--- config.mk ---
export PLATFORM = ihp-sg13g2
export DESIGN_NAME = cgia_bus_arbiter
export DESIGN_NICKNAME = d
export VERILOG_FILES = /design/src/rtl/cgia_bus_arbiter.sv
export SDC_FILE = /design/constraint.sdc
export NUM_CORES = 1
export LEC_CHECK = 0
export BUFFER_PORTS_ARGS = -buffer_cell sg13g2_buf_1
export CAP_MARGIN = 20
export CORE_MARGIN = 20
export CORE_UTILIZATION = 30
export CTS_BUF_LIST = sg13g2_buf_8 sg13g2_buf_16
export DETAILED_ROUTE_END_ITERATION = 8
export GPL_TIMING_DRIVEN = 0
export PLACE_DENSITY = 0.78
export SLEW_MARGIN = 5
export SYNTH_ARGS = -nofsm -noshare
export SYNTH_HDL_FRONTEND = slang
export SYNTH_SLANG_ARGS = --single-unit
--- constraint.sdc ---
create_clock -name clk_i -period 0.9 [get_ports clk_i]
set_clock_uncertainty 0.1 [all_clocks]
set_input_delay 0.09 -clock clk_i [delete_from_list [all_inputs] [get_ports clk_i]]
set_output_delay 0.09 -clock clk_i [all_outputs]
set_load 0.005 [all_outputs]
--- src/rtl/cgia_bus_arbiter.sv ---
// rtl/cgia_bus_arbiter.sv - two-master Wishbone arbiter for the CGIA video memory port
// The fetcher (V) has priority; per-grant ack budgets bound how long either master can hold the bus.
module cgia_bus_arbiter #(
  parameter int VID_BURST_MAX = 8,
  parameter int CPU_BURST_MAX = 1
) (
  input  logic        clk_i,
  input  logic        reset_ni,
  input  logic        vid_cyc_i,
  input  logic        vid_stb_i,
  input  logic [22:0] vid_adr_i,
  output logic        vid_ack_o,
  output logic [15:0] vid_dat_o,
  input  logic        cpu_cyc_i,
  input  logic        cpu_stb_i,
  input  logic        cpu_we_i,
  input  logic [1:0]  cpu_sel_i,
  input  logic [22:0] cpu_adr_i,
  input  logic [15:0] cpu_dat_i,
  output logic        cpu_ack_o,
  output logic [15:0] cpu_dat_o,
  output logic        cyc_o,
  output logic        stb_o,
  output logic        we_o,
  output logic [1:0]  sel_o,
  output logic [22:0] adr_o,
  output logic [15:0] dat_o,
  input  logic        ack_i,
  input  logic [15:0] dat_i,
  output logic        gnt_vid_o,
  output logic        gnt_cpu_o
);

  typedef enum logic [1:0] {S_IDLE, S_GNT_VID, S_GNT_CPU} state_t;

  localparam logic [7:0] VID_MAX = 8'(VID_BURST_MAX);
  localparam logic [7:0] CPU_MAX = 8'(CPU_BURST_MAX);

  state_t     r_state;
  state_t     w_next;
  logic [7:0] r_cnt;
  logic [7:0] w_cnt_max;
  logic       w_spent;

  assign w_cnt_max = (r_state == S_GNT_CPU) ? CPU_MAX : VID_MAX;
  // The ack this cycle uses up the budget; also true once saturated, so a late contender still wins.
  assign w_spent   = ({1'b0, r_cnt} + 9'd1) >= {1'b0, w_cnt_max};

  always_ff @(posedge clk_i or negedge reset_ni) begin
    if (!reset_ni) begin
      r_state <= S_IDLE;
      r_cnt   <= 8'd0;
    end else begin
      r_state <= w_next;
      if (w_next != r_state)
        r_cnt <= 8'd0;
      else if (ack_i && (r_state != S_IDLE) && (r_cnt < w_cnt_max))
        r_cnt <= r_cnt + 8'd1;
    end
  end

  always_comb begin
    w_next = r_state;
    case (r_state)
      S_IDLE: begin
        if (vid_cyc_i)      w_next = S_GNT_VID;
        else if (cpu_cyc_i) w_next = S_GNT_CPU;
      end
      S_GNT_VID: begin
        if (!vid_cyc_i)                       w_next = cpu_cyc_i ? S_GNT_CPU : S_IDLE;
        else if (ack_i && w_spent && cpu_cyc_i) w_next = S_GNT_CPU;
      end
      S_GNT_CPU: begin
        if (!cpu_cyc_i)                       w_next = vid_cyc_i ? S_GNT_VID : S_IDLE;
        else if (ack_i && w_spent && vid_cyc_i) w_next = S_GNT_VID;
      end
      default: w_next = S_IDLE;
    endcase
  end

  assign gnt_vid_o = (r_state == S_GNT_VID);
  assign gnt_cpu_o = (r_state == S_GNT_CPU);

  always_comb begin
    cyc_o = 1'b0;
    stb_o = 1'b0;
    we_o  = 1'b0;
    sel_o = 2'b00;
    adr_o = 23'd0;
    dat_o = 16'd0;
    if (gnt_vid_o) begin
      cyc_o = vid_cyc_i;
      stb_o = vid_stb_i;
      sel_o = 2'b11;
      adr_o = vid_adr_i;
    end else if (gnt_cpu_o) begin
      cyc_o = cpu_cyc_i;
      stb_o = cpu_stb_i;
      we_o  = cpu_we_i;
      sel_o = cpu_sel_i;
      adr_o = cpu_adr_i;
      dat_o = cpu_dat_i;
    end
  end

  assign vid_ack_o = ack_i & gnt_vid_o;
  assign cpu_ack_o = ack_i & gnt_cpu_o;
  assign vid_dat_o = dat_i;
  assign cpu_dat_o = dat_i;

endmodule

--- ihp-sg13g2_excerpts/config.mk ---
# From ihp-sg13g2/config.mk (excerpt)
# A value set with ?= is a default, which the design's own settings replace.
export DONT_USE_CELLS += \
sg13g2_lgcp_1 \
sg13g2_sighold \
sg13g2_slgcp_1 \
sg13g2_dfrbp_2
export IO_PLACER_V ?= Metal2
export IO_PLACER_H ?= Metal3
export MIN_ROUTING_LAYER    ?= Metal2
export MAX_ROUTING_LAYER    ?= Metal5
--- ihp-sg13g2_excerpts/tech.lef ---
# From ihp-sg13g2/lef/sg13g2_tech.lef (excerpt)
LAYER Metal1
  TYPE ROUTING ;
  DIRECTION HORIZONTAL ;
  PITCH 0.42 ;
  WIDTH 0.16 ;
END Metal1
LAYER Metal2
  TYPE ROUTING ;
  DIRECTION VERTICAL ;
  PITCH 0.48 ;
  WIDTH 0.20 ;
END Metal2
LAYER Metal3
  TYPE ROUTING ;
  DIRECTION HORIZONTAL ;
  PITCH 0.42 ;
  WIDTH 0.20 ;
END Metal3
LAYER Metal4
  TYPE ROUTING ;
  DIRECTION VERTICAL ;
  PITCH 0.48 ;
  WIDTH 0.20 ;
END Metal4
LAYER Metal5
  TYPE ROUTING ;
  DIRECTION HORIZONTAL ;
  PITCH 0.42 ;
  WIDTH 0.20 ;
END Metal5
# From ihp-sg13g2/lef/sg13g2_stdcell.lef (excerpt)
SITE CoreSite
  CLASS CORE ;
  SIZE 0.48 BY 3.78 ;
END CoreSite
--- ihp-sg13g2_excerpts/setRC.tcl ---
# From ihp-sg13g2/setRC.tcl (excerpt)
# Resistance in kohm and capacitance in pF, per um of wire. Final timing uses extracted values instead.
set_layer_rc -layer Metal2 -resistance 2.53519E-03 -capacitance 1.69121E-04
set_layer_rc -layer Metal3 -resistance 1.54329E-03 -capacitance 1.82832E-04
set_layer_rc -layer Metal4 -resistance 6.31424E-04 -capacitance 1.66454E-04
set_layer_rc -layer Metal5 -resistance 6.84051E-04 -capacitance 8.57431E-05
set_wire_rc -signal -resistance 2.07259E-03 -capacitance 1.73072E-04
set_wire_rc -clock -resistance 2.48603E-03 -capacitance 1.44812E-04
--- ihp-sg13g2_excerpts/cells.lib ---
/* Excerpt of the cell library that the flow read, with its values unchanged. Cells: for some kinds
   of gate, the type with the most total area after synthesis of the first run. It also covers part
   of the worst setup path after layout of the first run. Some of that path's arcs have their delay
   table, with only the index points near the path's slews and loads. Of an arc's conditions, only
   those that set its delay on the path are kept. Further tables are examples, with their first few
   index points only. Other cells, attributes and tables are omitted. */
/* ihp-sg13g2/lib/sg13g2_stdcell_typ_1p20V_25C.lib */
library (sg13g2_stdcell_typ_1p20V_25C) {
  delay_model : table_lookup;
  capacitive_load_unit (1,pf);
  leakage_power_unit : "1pW";
  time_unit : "1ns";
  voltage_unit : "1V";
  nom_temperature : 25;
  nom_voltage : 1.2;
  operating_conditions (sg13g2_stdcell_typ_1p20V_25C) {
    process : 1;
    temperature : 25;
    voltage : 1.2;
  }
  power_lut_template (POWER_7x7ds1) {
    variable_1 : input_transition_time;
    variable_2 : total_output_net_capacitance;
  }
  lu_table_template (TIMING_DELAY_7x7ds1) {
    variable_1 : input_net_transition;
    variable_2 : total_output_net_capacitance;
  }
  power_lut_template (passive_POWER_7x1ds1) {
    variable_1 : input_transition_time;
  }
  cell (sg13g2_a22oi_1) {
    area : 10.8486;
    cell_leakage_power : 138.865;
    pin (Y) {
      direction : "output";
      function : "!((A1*A2)+(B1*B2))";
      max_capacitance : 0.3;
      timing () {
        related_pin : "B1";
        timing_sense : negative_unate;
        timing_type : combinational;
        when : "(A1 * !A2)";
        cell_fall (TIMING_DELAY_7x7ds1) {
          index_1 ("0.0186, 0.0966");
          index_2 ("0.001, 0.0234");
          values ( \
            "0.0392895, 0.132523", \
            "0.0650739, 0.169775" \
          );
        }
      }
      internal_power () {
        related_pin : "B2";
        rise_power (POWER_7x7ds1) {
          index_1 ("0.0186, 0.0966");
          index_2 ("0.001, 0.0234");
          values ( \
            "0.00281697, 0.00308297", \
            "0.0025287, 0.00283682" \
          );
        }
      }
    }
    pin (A1) {
      direction : "input";
      capacitance : 0.00310361;
    }
    pin (A2) {
      direction : "input";
      capacitance : 0.00309569;
    }
    pin (B1) {
      direction : "input";
      capacitance : 0.00303787;
    }
    pin (B2) {
      direction : "input";
      capacitance : 0.00301539;
    }
  }
  cell (sg13g2_and2_1) {
    area : 9.072;
    cell_leakage_power : 137.61;
    pin (X) {
      direction : "output";
      function : "(A*B)";
      max_capacitance : 0.3;
    }
    pin (A) {
      direction : "input";
      capacitance : 0.00254256;
    }
    pin (B) {
      direction : "input";
      capacitance : 0.00253612;
    }
  }
  cell (sg13g2_buf_1) {
    area : 7.2576;
    cell_leakage_power : 110.317;
    pin (X) {
      direction : "output";
      function : "A";
      max_capacitance : 0.3;
    }
    pin (A) {
      direction : "input";
      capacitance : 0.00226339;
    }
  }
  cell (sg13g2_buf_8) {
    area : 23.5872;
    pin (X) {
      direction : "output";
      function : "A";
      max_capacitance : 2.4;
      timing () {
        related_pin : "A";
        timing_sense : positive_unate;
        timing_type : combinational;
        cell_fall (TIMING_DELAY_7x7ds1) {
          index_1 ("0.0186, 0.0966");
          index_2 ("0.001, 0.1872");
          values ( \
            "0.0630408, 0.128584", \
            "0.100198, 0.166951" \
          );
        }
      }
    }
    pin (A) {
      direction : "input";
      capacitance : 0.00856578;
    }
  }
  cell (sg13g2_dfrbpq_1) {
    area : 48.9888;
    cell_leakage_power : 510.516;
    pin (Q) {
      direction : "output";
      function : "IQ";
      max_capacitance : 0.3;
    }
    pin (CLK) {
      direction : "input";
      capacitance : 0.00276968;
      internal_power () {
        rise_power (passive_POWER_7x1ds1) {
          index_1 ("0.0186, 0.0966");
          values ( \
            "0.0110468, 0.0106605" \
          );
        }
      }
    }
    pin (D) {
      direction : "input";
      capacitance : 0.00141962;
    }
    pin (RESET_B) {
      direction : "input";
      capacitance : 0.00508666;
    }
    ff (IQ,IQN) {
      clear : "RESET_B'";
      clocked_on : "CLK";
      next_state : "D";
    }
  }
  cell (sg13g2_dfrbpq_2) {
    area : 50.8032;
    pin (Q) {
      direction : "output";
      function : "IQ";
      max_capacitance : 0.6;
      timing () {
        related_pin : "CLK";
        timing_sense : non_unate;
        timing_type : rising_edge;
        cell_fall (TIMING_DELAY_7x7ds1) {
          index_1 ("0.0186, 0.0966");
          index_2 ("0.001, 0.0468");
          values ( \
            "0.166796, 0.229169", \
            "0.204373, 0.266674" \
          );
        }
      }
    }
    pin (CLK) {
      direction : "input";
      capacitance : 0.00277906;
    }
    pin (D) {
      direction : "input";
      capacitance : 0.00142328;
    }
    pin (RESET_B) {
      direction : "input";
      capacitance : 0.00513072;
    }
    ff (IQ,IQN) {
      clear : "RESET_B'";
      clocked_on : "CLK";
      next_state : "D";
    }
  }
  cell (sg13g2_inv_1) {
    area : 5.4432;
    cell_leakage_power : 63.0032;
    pin (Y) {
      direction : "output";
      function : "!(A)";
      max_capacitance : 0.3;
      timing () {
        related_pin : "A";
        timing_sense : negative_unate;
        timing_type : combinational;
        cell_rise (TIMING_DELAY_7x7ds1) {
          index_1 ("0.0186, 0.0966");
          index_2 ("0.001, 0.0234");
          values ( \
            "0.0205647, 0.0848969", \
            "0.0398334, 0.127379" \
          );
        }
      }
    }
    pin (A) {
      direction : "input";
      capacitance : 0.00286745;
    }
  }
  cell (sg13g2_nor2_2) {
    area : 10.8864;
    pin (Y) {
      direction : "output";
      function : "!(A+B)";
      max_capacitance : 0.3;
      timing () {
        related_pin : "A";
        timing_sense : negative_unate;
        timing_type : combinational;
        cell_rise (TIMING_DELAY_7x7ds1) {
          index_1 ("0.0186, 0.0966");
          index_2 ("0.001, 0.0234, 0.039");
          values ( \
            "0.0393946, 0.106203, 0.15156", \
            "0.0627281, 0.136898, 0.183051" \
          );
        }
      }
    }
    pin (A) {
      direction : "input";
      capacitance : 0.00580332;
    }
    pin (B) {
      direction : "input";
      capacitance : 0.00560432;
    }
  }
}
== Cells and area after synthesis of the first run, for the excerpt's cell types ==
{| class="wikitable"
|+ Instances and area
! cell type !! count !! area (µm²)
|-
| dfrbpq_1 || 10 || 489.9
|-
| a22oi_1 || 27 || 292.9
|-
| buf_1 || 34 || 246.8
|-
| inv_1 || 33 || 179.6
|-
| and2_1 || 18 || 163.3
|-
| other types (18) || 51 || 528.0
|-
| total || 173 || 1900.5
|}

== Worst setup path after layout of the first run, arc by arc ==
Extracted parasitics: loads include the wires, and delays are computed at the effective capacitance, not at the whole load.

* Path kind: register -> output
* Clock arrival at the launching flip-flop: 0.1232 ns

{| class="wikitable"
|+ Arcs
! cell type !! timing arc !! edges !! wire delay to the input (ns) !! input slew (ns) !! load (pF) !! arc delay (ns) !! output arrival (ns)
|-
| dfrbpq_2 || CLK->Q || rise->fall || 0.0000 || 0.0249 || 0.0132 || 0.1864 || 0.3096
|-
| buf_8 || A->X || fall->fall || 0.0002 || 0.0335 || 0.0260 || 0.0789 || 0.3887
|-
| nor2_2 || A->Y || fall->rise || 0.0002 || 0.0252 || 0.0141 || 0.0808 || 0.4697
|-
| buf_8 || A->X || rise->rise || 0.0002 || 0.0755 || 0.0253 || 0.0930 || 0.5628
|-
| buf_16 || A->X || rise->rise || 0.0005 || 0.0280 || 0.0542 || 0.0710 || 0.6342
|-
| buf_16 || A->X || rise->rise || 0.0006 || 0.0271 || 0.0388 || 0.0674 || 0.7022
|-
| buf_16 || A->X || rise->rise || 0.0005 || 0.0236 || 0.0350 || 0.0650 || 0.7676
|-
| a22oi_1 || B1->Y || rise->fall || 0.0006 || 0.0226 || 0.0049 || 0.0568 || 0.8250
|-
| inv_1 || A->Y || fall->rise || 0.0000 || 0.0537 || 0.0062 || 0.0465 || 0.8715
|-
| buf_2 || A->X || rise->rise || 0.0001 || 0.0384 || 0.0106 || 0.0802 || 0.9519
|}

* Arrival: 0.9520 ns
* Data required time: 0.7100 ns
* Slack: -0.2420 ns

==> results of run 1 <==
## flip-flops by register name (all words and copies together), names as in the netlist
name and cells:
r_cnt 8, r_state 2
## report_power, final
part / switching (W) / internal [W]
combinational: 0.000299 / 0.000475
sequential: 0.00000669 / 0.000618
clock: 0.000108 / 0.000245
## cell usage after synthesis
library cell	number
o21ai_1	4
nor2_1	4
nor4_2	2
a21oi_1	4
and3_1	1
or3_1	1
buf_2	8
nor2b_1	1
a22oi_1	27
buf_1	34
a21o_1	2
dfrbpq_1	10
and2_1	18
and4_1	1
xnor2_1	2
or4_2	1
nand2_1	4
nor3_2	2
nand2b_1	2
nand3_1	1
nor3_1	10
nor4_1	1
inv_1	33
## per-layer routing
metal | share of wire | GRT usage | wire, um
Metal2 | 0.61 | 0.239 | 5820
Metal3 | 0.34 | 0.110 | 3280
Metal4 | 0.048 | 0.00102 | 460
Metal5 | 0 | 0 | 0
## through the flow
stage | setup TNS (ns) | utilization | hold slack [ns] | worst slack (ns)
final | -10.56 | 0.685 | 0.0948 | -0.242
after global routing | -13.37 | 0.685 | 0.106 | -0.290
after CTS | -10.51 | 0.633 | 0.0937 | -0.227
after detailed placement | -27.02 | 0.524 | 0.166 | -0.651
after global placement | -7.74 | 0.512 | 0.161 | -0.202
after floorplan | -1.03 | - | 0.0608 | -0.110
## layout by cell type (no fill, tap or decap), drive strengths merged
cell type and n:
nor4 3, or4 1, dfrbpq 10, nand3 1
and3 1, o21ai 4, a21o 2, inv 33
and4 1, a21oi 4, buf 224, nand2b 2
xnor2 2, nand2 4, nor2 4, nor3 12
a22oi 27, or3 1, nor2b 1, and2 18
## area by class of cell
cell class,count,area share
clock buffer,3,0.0172
buffer,40,0.129
inverter,33,0.0456
timing repair buffer,181,0.444
sequential,10,0.121
multi-input combinational,88,0.244
## worst paths after layout
| kind | from | end | slack [ns] | cells after the start |
|---|---|---|---|---|
| setup / recovery | r_state[1] | adr_o[21] | -0.24 | 9 |
| hold / removal | reset_ni | r_state[0] | 0.09 | 1 |
| setup reg to reg | r_cnt[4] | r_cnt[3] | -0.20 | 5 |
| hold reg to reg | r_cnt[5] | r_cnt[5] | 0.17 | 2 |
| max in group asynchronous | reset_ni | r_cnt[0] | 0.33 | 2 |
| min in group clk_i | cpu_cyc_i | r_state[0] | 0.12 | 2 |
## worst reg2reg max path, stage delays in order, from the launching register on
cell and delay (ns):
dfrbpq_1 0.17, or4_2 0.30, buf_1 0.10, nor3_2 0.10, a21oi_2 0.09, nor3_2 0.10
## repair_timing
| item | CTS | global route |
|---|---|---|
| resized for setup | 91 | 33 |
| setup buffers | 16 | 6 |
| hold buffers | 0 | 0 |
| pin swaps | 38 | 31 |
| endpoints found under the setup margin | 58 | 57 |
## cell families (layout without fill, tap and decap cells)
logic type                Yosys count  in the layout  synth area share
and+or+nand+nor                    49             49             0.259
DFF                                10             10             0.258
buffers and inverters              75            257             0.263
xor gates and xnor gates            2              2            0.0153
AOI/OAI and AO/OA                  37             37             0.206
==> summary.md, run 1 <==
| Metric | Value |
|---|---|
| Run status | `finished with violations` |
| Violations in the final reports | `negative setup slack` |
| Total grt overflow | `0` |
| FILL cells | `between 200 and 300` |
| Die outline height | `approximately 120 um` |
| Initial cell density of the core | `0.318` |
| Row count | `20` |
| Vias in the first global route | `1704` |
| Via count | `roughly 1700` |
| # placed instances | `334` |
| Sequential fraction of the synthesis area | `0.258` |
| Total I/O pin count | `between 150 and 200` |
| Pins over their fanout limit | `0` |
| Leakage component of the power | `roughly 160 nW` |
| Total power after layout | `about 0.0018 W` |
| Final clock period utilization by the worst path | `1.27` |
| Net count of the mapped netlist | `between 200 and 300` |
| Required time at the worst-slack endpoint | `~0.7 ns` |
| Worst slew slack as a fraction of its limit | `0.856` |
| Post-detailed-routing wire length | `between 9 and 10 mm` |
| Power Dens Cells | `between 400 and 500 nW/um^2` |
| Pin count of the biggest net entering global routing | `9` |
| Slowest stage delay, CP | `0.19 ns` |
| Cell types occupying the most area after synthesis | `dfrbpq_1, a22oi_1, buf_1, inv_1, and2_1` |
| Transition at the pin with the smallest max-transition slack | `roughly 0.36 ns` |
| Max-cap check violation count | `0` |
| # diodes | `0` |
| Endpoint arrival time on the critical path | `about 0.95 ns` |
| Antenna violations before repair | `0` |
| Clock root buffer | `buf_8` |
| Cell type contributing the most total cell area after synthesis | `dfrbpq_1` |
| Clock latency reported for the late side of the worst-skew pair | `roughly 0.12 ns` |
| DRC violation total after the first TritonRoute iteration | `83` |
| Proportion of netlist area held by the largest area contributor | `0.258` |
| Final-report max-slew violation count | `0` |
| TritonCTS clock tree | `built` |
| Number of CTS-inserted buffers | `3` |
| Final instance area | `between 4000 and 5000 sq um` |
| Setup repair after global routing missed its margin | `true` |
| Share of cells above drive strength 1 | `0.279` |
| Total number of nets in the final design | `445` |
| Core ar. | `~6000 sq um` |
| Register bit count reported by yosys | `10` |
| Number of tapcells | `0` |
| Unique cell type count in the Yosys netlist | `23` |
| Number of cells produced by synthesis | `173` |
| Post-Synthesis Mean Instance Area | `roughly 11 sq um` |
| Worst path bufs/invs | `7` |
| Residual DRC count | `0` |
| Final setup violation count | `57` |
| Total routing resource utilization after global routing | `0.0830` |
| Die span in x | `roughly 120 um` |
| Top cell family by delay on the critical path | `buffers and inverters` |
| Final std cells w/o fill | `355` |
| Number of hold violations in the final report | `0` |
| Number of detailed-route iterations in the first pass | `4` |
| Crit path launch type | `flip-flop` |
| Antenna-violating nets left | `0` |
| Wirelength per Cell | `approximately 27 um` |
| Clock transition at path regs | `approximately 0.02 ns` |
| CTS sink count | `10` |
| Storage element area | `a little under 500 sq um` |
| Maximum achievable frequency | `876 MHz` |
| Yosys warning total | `1` |
| Global-route wire length before repair | `roughly 13 mm` |
| Total placed instance area | `about 3100 sq um` |
| Area growth syn-to-layout | `116%` |
| Setup WS post-layout | `-0.242 ns` |
| Average via count per standard cell | `just under 5` |
| Post-layout min period | `approximately 1.1 ns` |
| Worst min-delay path category | `in2async` |
| Buffer levels on the longest clock path | `2` |
| Number of levels the H-tree was split into | `1` |
| Maximum ir drop on the vdd rail | `~5.2 mV` |
| Multi-input gate area in the final layout | `roughly 1000 sq um` |
| Type of destination of the critical path | `primary output` |
| HPWL after DPL | `8.11 mm` |
| Worst-path fanout max | `8` |
| Routability-driven placement congestion ratio | `0.582` |
| Area of the die | `14300 sq um` |
| CP cell instances | `buf_8 > nor2_2 > buf_8 > buf_16 > buf_16 > buf_16 > a22oi_1 > inv_1 > buf_2` |
| Number of I/O port buffers | `approximately 150` |
| Critical Path Most Common Cell | `buf_16` |
| Critical path's slowest cell | `dfrbpq_2` |
| Post-Synthesis Cell Area | `about 1900 sq um` |
| Worst setup path category | `reg2out` |
Power figures use the tool's default switching activity.
==> inputs of run 2 (changes only) <==
--- a/config.mk
+++ b/config.mk
@@ -17,3 +17,4 @@
 export SYNTH_ARGS = -nofsm -noshare
 export SYNTH_HDL_FRONTEND = slang
 export SYNTH_SLANG_ARGS = --single-unit
+export TNS_END_PERCENT = 5
==> constraint.sdc (replaced) <==
create_clock -name clk_i -period 1.01 [get_ports clk_i]
set_clock_uncertainty 0.1 [all_clocks]
set_input_delay 0.101 -clock clk_i [delete_from_list [all_inputs] [get_ports clk_i]]
set_output_delay 0.101 -clock clk_i [all_outputs]
set_load 0.005 [all_outputs]
==> run 2 against run 1 <==
The run still ends with negative setup slack unresolved. Combinational power decreased by 18%. Cell area decreased by 5.9%. Via count decreased by 3.2%. Critical path depth unchanged. Largest power group unchanged. Clock-buffer cell count unchanged. Worst setup slack improved by 0.095 ns. Sequential power decreased by 11%. Non-clock buffer count decreased by 3. Flip-flop and latch count unchanged. Die area unchanged. Sequential share of layout area increased by 0.71 points. Critical path type unchanged. Worst hold slack got worse by 0.010 ns.
==> summary.md, run 2 (same netlist as run 1, synthesis figures left out) <==
| Metric | Value |
|---|---|
| Average via count per standard cell | `4.79 (-2.3%)` |
| Wirelength per Cell | `26.3 um (-2.3%)` |
| Max-cap check violation count | `0 (unchanged)` |
| Core ar. | `5990 sq um (unchanged)` |
| HPWL after DPL | `7.74 mm (-4.6%)` |
| Transition at the pin with the smallest max-transition slack | `0.279 ns (-0.0827 ns)` |
| Setup_tns | `-4.79 ns (+5.77 ns)` |
| DRC violation total after the first TritonRoute iteration | `66 (-20%)` |
| Final Core Density | `0.645 (-0.0406)` |
| Worst R2R End | `r_cnt[0]` |
| Die span in x | `120 um (unchanged)` |
| Commonest non-fill, non-tap cell in the layout | `buf_1` |
| Area growth syn-to-layout | `103%` |
| CTS sink count | `10 (unchanged)` |
| Regs by FF count | `r_cnt x8, r_state x2` |
| Endpoint arrival time on the critical path | `0.96 ns (about the same)` |
| Switching share of power | `0.239 (+0.00300)` |
| Worst-path fanout max | `8 (unchanged)` |
| # diodes | `0 (unchanged)` |
| Reg2reg path depth | `7 (+2)` |
| Number of CTS-inserted buffers | `3 (unchanged)` |
| Final setup violation count | `54 (-5.3%)` |
| Post-detailed-routing wire length | `9.25 mm (-3.1%)` |
| Clock transition at path regs | `0.02 ns (about the same)` |
| Number of hold violations in the final report | `0 (unchanged)` |
| Highest-count cells in the layout ignoring fill and taps | `buf_1, buf_2, inv_1` |
| Share of cells above drive strength 1 | `0.227 (-0.0516)` |
| Setup WS post-layout | `-0.147 ns (+0.0945 ns)` |
| Comb power frac | `0.420 (-0.022)` |
| Maximum ir drop on the vdd rail | `1.64 mV (-69%)` |
| Total routing resource utilization after global routing | `0.0858 (+0.00276)` |
| Power share of the clock group | `0.210 (+0.009)` |
| Net switching power | `0.000360 W (-13%)` |
| Routability-driven placement congestion ratio | `0.652 (+12%)` |
| Antenna violations before repair | `0 (unchanged)` |
| Worst reg-to-reg setup slack | `-0.08 ns (+0.12 ns)` |
| Pin count of the biggest net entering global routing | `9 (unchanged)` |
| Antenna-violating nets left | `0 (unchanged)` |
| Row count | `20 (unchanged)` |
| Worst setup path category | `reg2out` |
| Leakage component of the power | `171 nW (+4.7%)` |
| Global-route wire length before repair | `12.9 mm (+0.28%)` |
| Worst min-delay path category | `in2async` |
| Top cell family by delay on the critical path | `buffers and inverters` |
| Final clock period utilization by the worst path | `1.15` |
| Largest Register | `r_cnt` |
| Worst path bufs/invs | `7 (unchanged)` |
| Vias in the first global route | `1659 (-2.6%)` |
| Total I/O pin count | `168 (unchanged)` |
| Internal power | `0.00114 W (-15%)` |
| Setup repair after global routing missed its margin | `true` |
| Type of destination of the critical path | `primary output` |
| CP cell instances | `buf_8 > nor2_2 > buf_2 > buf_8 > buf_16 > buf_16 > a22oi_1 > inv_1 > buf_2` |
| Slowest stage delay, CP | `0.19 ns (about the same)` |
| Maximum achievable frequency | `~860 MHz` |
| Total number of nets in the final design | `442 (-0.67%)` |
| Violations in the final reports | `negative setup slack` |
| Residual DRC count | `0 (unchanged)` |
| Number of levels the H-tree was split into | `1 (unchanged)` |
| Buffer levels on the longest clock path | `2 (unchanged)` |
| Number of I/O port buffers | `151 (unchanged)` |
| Number of tapcells | `0 (unchanged)` |
| TritonCTS clock tree | `built` |
| Required time at the worst-slack endpoint | `0.81 ns (+0.10 ns)` |
| FILL cells | `321 (+9.9%)` |
| Via count | `1686 (-3.2%)` |
| Run status | `finished with violations` |
| Power Dens Cells | `390 nW/um^2 (-8.8%)` |
| Largest register FFs | `8 (unchanged)` |
| Area of the die | `14300 sq um (unchanged)` |
| Post-layout min period | `1.16 ns` |
| Reg power frac | `0.370 (+0.013)` |
| Final-report max-slew violation count | `0 (unchanged)` |
| R2R Path Start | `r_state[1]` |
| Pins over their fanout limit | `0 (unchanged)` |
| Clock latency reported for the late side of the worst-skew pair | `0.12 ns (about the same)` |
| Worst slew slack as a fraction of its limit | `0.889 (+0.0330)` |
| Number of detailed-route iterations in the first pass | `4 (unchanged)` |
| Critical path's slowest cell | `dfrbpq_2` |
| Clock root buffer | `buf_8` |
| Initial cell density of the core | `0.318 (unchanged)` |
| Die outline height | `120 um (unchanged)` |
| Total grt overflow | `0 (unchanged)` |
| Crit path launch type | `flip-flop` |
run 2: power by group through the flow:
stage	logic, W	clock network, W	registers, W
floorplan	0.000183	0	0.000557
global placement	0.000388	0	0.000558
detailed placement	0.000409	0	0.000558
CTS	0.000595	0.000320	0.000556
global route	0.000680	0.000336	0.000557
finish	0.000631	0.000315	0.000557
run 2: stage by stage:
| stage | hold slack (ns) | setup slack (ns) | instances | instance area (sq um) | power (W) |
|---|---|---|---|---|---|
| 2_1_floorplan | 0.0718 | -0.00104 | 173 | 1900 | 0.000740 |
| 3_3_place_gp | 0.165 | -0.170 | 324 | 3000 | 0.000946 |
| 3_5_place_dp | 0.165 | -0.505 | 334 | 3070 | 0.000968 |
| 4_1_cts | 0.0849 | -0.153 | 347 | 3750 | 0.00147 |
| 5_1_grt | 0.0878 | -0.206 | 352 | 3860 | 0.00157 |
| 6_report | 0.0848 | -0.147 | 352 | 3860 | 0.00150 |
run 2: layout make-up:
type / count / area, sq um / area share
repair buffers: 178 / 1670 / 0.433
multi-input cells: 88 / 924 / 0.239
plain buffers: 40 / 506 / 0.131
flip-flops and latches: 10 / 494 / 0.128
inverters: 33 / 194 / 0.0503
clock buffers: 3 / 70.8 / 0.0183
run 2: worst max-delay path by stage:
| stage | from | end | cells past startpoint |
|---|---|---|---|
| after global routing | r_state[1] | adr_o[18] | 9 |
| after floorplan | r_cnt[5] | r_cnt[2] | 4 |
| after detailed placement | r_state[1] | adr_o[19] | 11 |
| final | r_state[1] | adr_o[19] | 9 |
| after CTS | r_state[1] | adr_o[19] | 10 |
| after global placement | r_state[0] | adr_o[14] | 7 |
run 2: what timing repair did:
item | CTS | global route
resized for setup | 93 | 9
endpoints found under the setup margin | 55 | 55
pin swaps | 30 | 19
setup buffers | 11 | 6
hold buffers | 0 | 0
endpoints found under the hold margin | 0 | 0
run 2: layer usage:
layer | wire length, um | track usage
Metal2 | 5250 | 0.237
Metal3 | 3710 | 0.121
Metal4 | 292 | 0
Metal5 | 0 | 0
run 2: worst reg2reg max path: cells and delay by family (launching register included):
family | cells | stage delay [ns]
buffers and inverters | 3 | 0.28
AND/OR/NAND/NOR | 2 | 0.27
flip-flops | 1 | 0.19
AO/OA/AOI/OAI | 2 | 0.12
==> inputs of run 3 (changes only) <==
--- a/config.mk
+++ b/config.mk
@@ -5,14 +5,15 @@
 export SDC_FILE = /design/constraint.sdc
 export NUM_CORES = 1
 export LEC_CHECK = 0
+export ABC_AREA = 1
 export BUFFER_PORTS_ARGS = -buffer_cell sg13g2_buf_1
 export CAP_MARGIN = 20
 export CORE_MARGIN = 20
-export CORE_UTILIZATION = 30
+export CORE_UTILIZATION = 33
 export CTS_BUF_LIST = sg13g2_buf_8 sg13g2_buf_16
 export DETAILED_ROUTE_END_ITERATION = 8
 export GPL_TIMING_DRIVEN = 0
-export PLACE_DENSITY = 0.78
+export PLACE_DENSITY = 0.79
 export SLEW_MARGIN = 5
 export SYNTH_ARGS = -nofsm -noshare
 export SYNTH_HDL_FRONTEND = slang
==> run 3 against run 2 <==
Non-clock buffer count decreased by 7. Flip-flop and latch count is the same. Sequential share of layout area shrank 0.29 points. Critical endpoint is now r_cnt[1]. Largest power group unchanged. Routed wire length is 5.9% higher. Cell count is 17% higher. Die area rose by 4.8%. Synthesized cell count rose by 35%. Sequential power is 21% higher. The run still ends with negative setup slack unresolved.
==> summary.md, run 3 <==
| Metric | Value |
|---|---|
| Regs by FF count | `r_cnt x8, r_state x2` |
| Worst slew slack as a fraction of its limit | `0.912 (+0.0236)` |
| Final-report max-slew violation count | `0 (unchanged)` |
| Final std cells w/o fill | `411 (+17%)` |
| Number of levels the H-tree was split into | `1 (unchanged)` |
| Area growth syn-to-layout | `77.3%` |
| Post-Synthesis Mean Instance Area | `9.59 sq um (-13%)` |
| Via count | `1937 (+15%)` |
| # hold bufs at CTS | `0 (unchanged)` |
| Required time at the worst-slack endpoint | `0.92 ns (+0.11 ns)` |
| Leakage component of the power | `183 nW (+7.4%)` |
| Die span in x | `122 um (+2.4%)` |
| Cell types occupying the most area after synthesis | `dfrbpq_1, nand2_1, buf_1, o21ai_1, inv_1` |
| Number of CTS-inserted buffers | `3 (unchanged)` |
| Synth cell count leaders | `inv_1, nand2_1, buf_1` |
| Number of tapcells | `0 (unchanged)` |
| Core ar. | `6520 sq um (+8.8%)` |
| Most numerous cell in the Yosys netlist | `inv_1` |
| Highest-count cells in the layout ignoring fill and taps | `buf_1, inv_1, nand2_1` |
| CP cell instances | `nand3_1 > xnor2_1 > nor2_2 > nand2_2 > nand3_1 > nand2_2 > nand2_1 > nand3_1 > nor2_1 > nand2_2 > buf_8 > nor2_2` |
| Transition at the pin with the smallest max-transition slack | `0.220 ns (-0.0591 ns)` |
| Worst min-delay path category | `in2async` |
| Number of hold violations in the final report | `0 (unchanged)` |
| Total grt overflow | `0 (unchanged)` |
| Worst setup path category | `reg2reg` |
| Type of destination of the critical path | `flip-flop` |
| HPWL after DPL | `8.48 mm (+9.7%)` |
| Max-cap check violation count | `0 (unchanged)` |
| Maximum ir drop on the vdd rail | `4.31 mV (+160%)` |
| Yosys warning total | `1 (unchanged)` |
| Crit path launch type | `flip-flop` |
| Buffer levels on the longest clock path | `2 (unchanged)` |
| TritonCTS clock tree | `built` |
| Net count of the mapped netlist | `322 (+23%)` |
| Global-route wire length before repair | `13.8 mm (+7.4%)` |
| Share of cells above drive strength 1 | `0.204 (-0.0229)` |
| Die outline height | `122 um (+2.4%)` |
| Wire length on Metal3 | `4.47 mm (+20%)` |
| Final Core Density | `0.611 (-0.0339)` |
| Number of detailed-route iterations in the first pass | `5 (+1)` |
| Number of cells produced by synthesis | `234 (+35%)` |
| Clock transition at path regs | `0.03 ns (about the same)` |
| Wirelength per Cell | `23.8 um (-9.3%)` |
| Area of the die | `15000 sq um (+4.8%)` |
| Pin count of the biggest net entering global routing | `9 (unchanged)` |
| Largest Register | `r_cnt` |
| Clock root buffer | `buf_8` |
| Slowest stage delay, CP | `0.20 ns (about the same)` |
| Worst-path fanout max | `8 (unchanged)` |
| Cell type contributing the most total cell area after synthesis | `dfrbpq_1` |
| Average via count per standard cell | `4.71 (-1.6%)` |
| CTS sink count | `10 (unchanged)` |
| Row count | `21 (+5.0%)` |
| Sequential fraction of the synthesis area | `0.218 (-0.0395)` |
| Routability-driven placement congestion ratio | `0.670 (+2.8%)` |
| Residual DRC count | `0 (unchanged)` |
| Most frequently used flop master after synthesis | `dfrbpq_1` |
| Proportion of netlist area held by the largest area contributor | `0.218 (-0.0395)` |
| DRC violation total after the first TritonRoute iteration | `69 (+4.5%)` |
| Critical path's slowest cell | `dfrbpq_2` |
| Clock latency reported for the late side of the worst-skew pair | `0.13 ns (about the same)` |
| Antenna-violating nets left | `0 (unchanged)` |
| Total I/O pin count | `168 (unchanged)` |
| Post-placement worst setup slack | `-0.463 ns (+0.0425 ns)` |
| Unique cell type count in the Yosys netlist | `17 (-26%)` |
| Pins over their fanout limit | `0 (unchanged)` |
| Top cell family by delay on the critical path | `simple AND/OR/NAND/NOR gates` |
| Final clock period utilization by the worst path | `1.44 (+0.296)` |
| Vias in the first global route | `1887 (+14%)` |
| Setup WS post-layout | `-0.446 ns (-0.299 ns)` |
| Power Dens Cells | `767 nW/um^2 (+97%)` |
| Maximum achievable frequency | `687 MHz (-21%)` |
| Total power after layout | `0.00305 W (+100%)` |
| # placed instances | `394 (+18%)` |
| Antenna violations before repair | `0 (unchanged)` |
| Wire length on Metal4 | `278 um (-4.8%)` |
| Instance count on the critical path | `12 (+3)` |
| Largest register FFs | `8 (unchanged)` |
| Total number of nets in the final design | `500 (+13%)` |
| DRT Metal2 WL | `5.05 mm (-3.8%)` |
| Post-layout min period | `1.46 ns (+0.299 ns)` |
| Number of I/O port buffers | `151 (unchanged)` |
| Post-Synthesis Cell Area | `2240 sq um (+18%)` |
| Post-detailed-routing wire length | `9.80 mm (+5.9%)` |
| Setup_tns | `-8.88 ns (-4.10 ns)` |
| Register bit count reported by yosys | `10 (unchanged)` |
| Run status | `finished with violations` |
| Total routing resource utilization after global routing | `0.0834 (-0.00234)` |
| Worst path bufs/invs | `1 (-6)` |
| Final setup violation count | `52 (-3.7%)` |
| Commonest non-fill, non-tap cell in the layout | `buf_1` |
| Initial cell density of the core | `0.344 (+0.0269)` |
| # diodes | `0 (unchanged)` |
| Setup repair after global routing missed its margin | `true` |
| Violations in the final reports | `negative setup slack` |
| Endpoint arrival time on the critical path | `1.36 ns (+0.40 ns)` |
| Reg2reg path depth | `12 (+5)` |
-- run 3: changes by cell type in the layout (fill, tap and decap cells not counted), sizes merged, moves of 17 or more --
cell   change
o21ai     +23
and2      -18
nor2b     +17
nand2     +42
nor2      +18
a22oi     -27
-- run 3: report_power, final --
| part | switching [W] | internal [W] | total, W |
|---|---|---|---|
| Sequential | 0.0000479 | 0.000625 | 0.000673 |
| Clock | 0.000104 | 0.000221 | 0.000326 |
| Combinational | 0.00100 | 0.00105 | 0.00205 |
-- run 3: layout make-up --
class / instances / area [sq um]
Sequential cell: 10 / 497
Buffer: 38 / 328
Clock inverter: 1 / 5.44
Clock buffer: 3 / 70.8
Timing Repair Buffer: 173 / 1510
Multi-Input combinational cell: 145 / 1320
Inverter: 41 / 243
Fill cell: 385 / 2540
-- run 3: cell families (layout without fill, tap and decap cells) --
| group | count (synthesis) | count (layout) | synth area share |
|---|---|---|---|
| AO/OA/AOI/OAI | 34 | 34 | 0.141 |
| XOR/XNOR | 2 | 2 | 0.0129 |
| buffers and inverters | 79 | 256 | 0.222 |
| flip-flops | 10 | 10 | 0.218 |
| AND/OR/NAND/NOR | 109 | 109 | 0.406 |
-- run 3: final timing paths --
| kind | from | end | slack [ns] |
|---|---|---|---|
| max in group asynchronous | reset_ni | r_cnt[1] | 0.44 |
| min in group clk_i | cpu_cyc_i | r_state[0] | 0.17 |
| worst max-delay path | r_cnt[0] | r_cnt[1] | -0.45 |
| worst min register to register | r_cnt[7] | r_cnt[7] | 0.21 |
| worst min-delay path | reset_ni | r_state[0] | 0.08 |
| worst max register to register | r_cnt[0] | r_cnt[1] | -0.45 |
-- run 3: through the flow --
stage	cell area [sq um]	hold slack, ns
finish	3980	0.0780
global placement	3340	0.199
detailed placement	3410	0.199
global route	3980	0.0856
CTS	3830	0.0836
floorplan	2250	0.0980
-- run 3: what timing repair did --
action | CTS | global route
endpoints found under the setup margin | 57 | 57
resized for setup | 64 | 27
setup buffers | 9 | 4
pin swaps | 6 | 7
-- run 3: per-layer routing --
metal   GRT usage  part of all wire
Metal5          0                 0
Metal4          0             0.028
Metal2      0.209              0.52
Metal3      0.134              0.46
-- run 3: worst register-to-register path: stages (launching register included) --
cell	delay, ns
dfrbpq_2	0.20
nand3_1	0.16
xnor2_1	0.16
nor2_2	0.09
nand2_2	0.07
nand3_1	0.07
nand2_2	0.06
nand2_1	0.04
nand3_1	0.08
nor2_1	0.09
nand2_2	0.06
buf_8	0.09
nor2_2	0.05
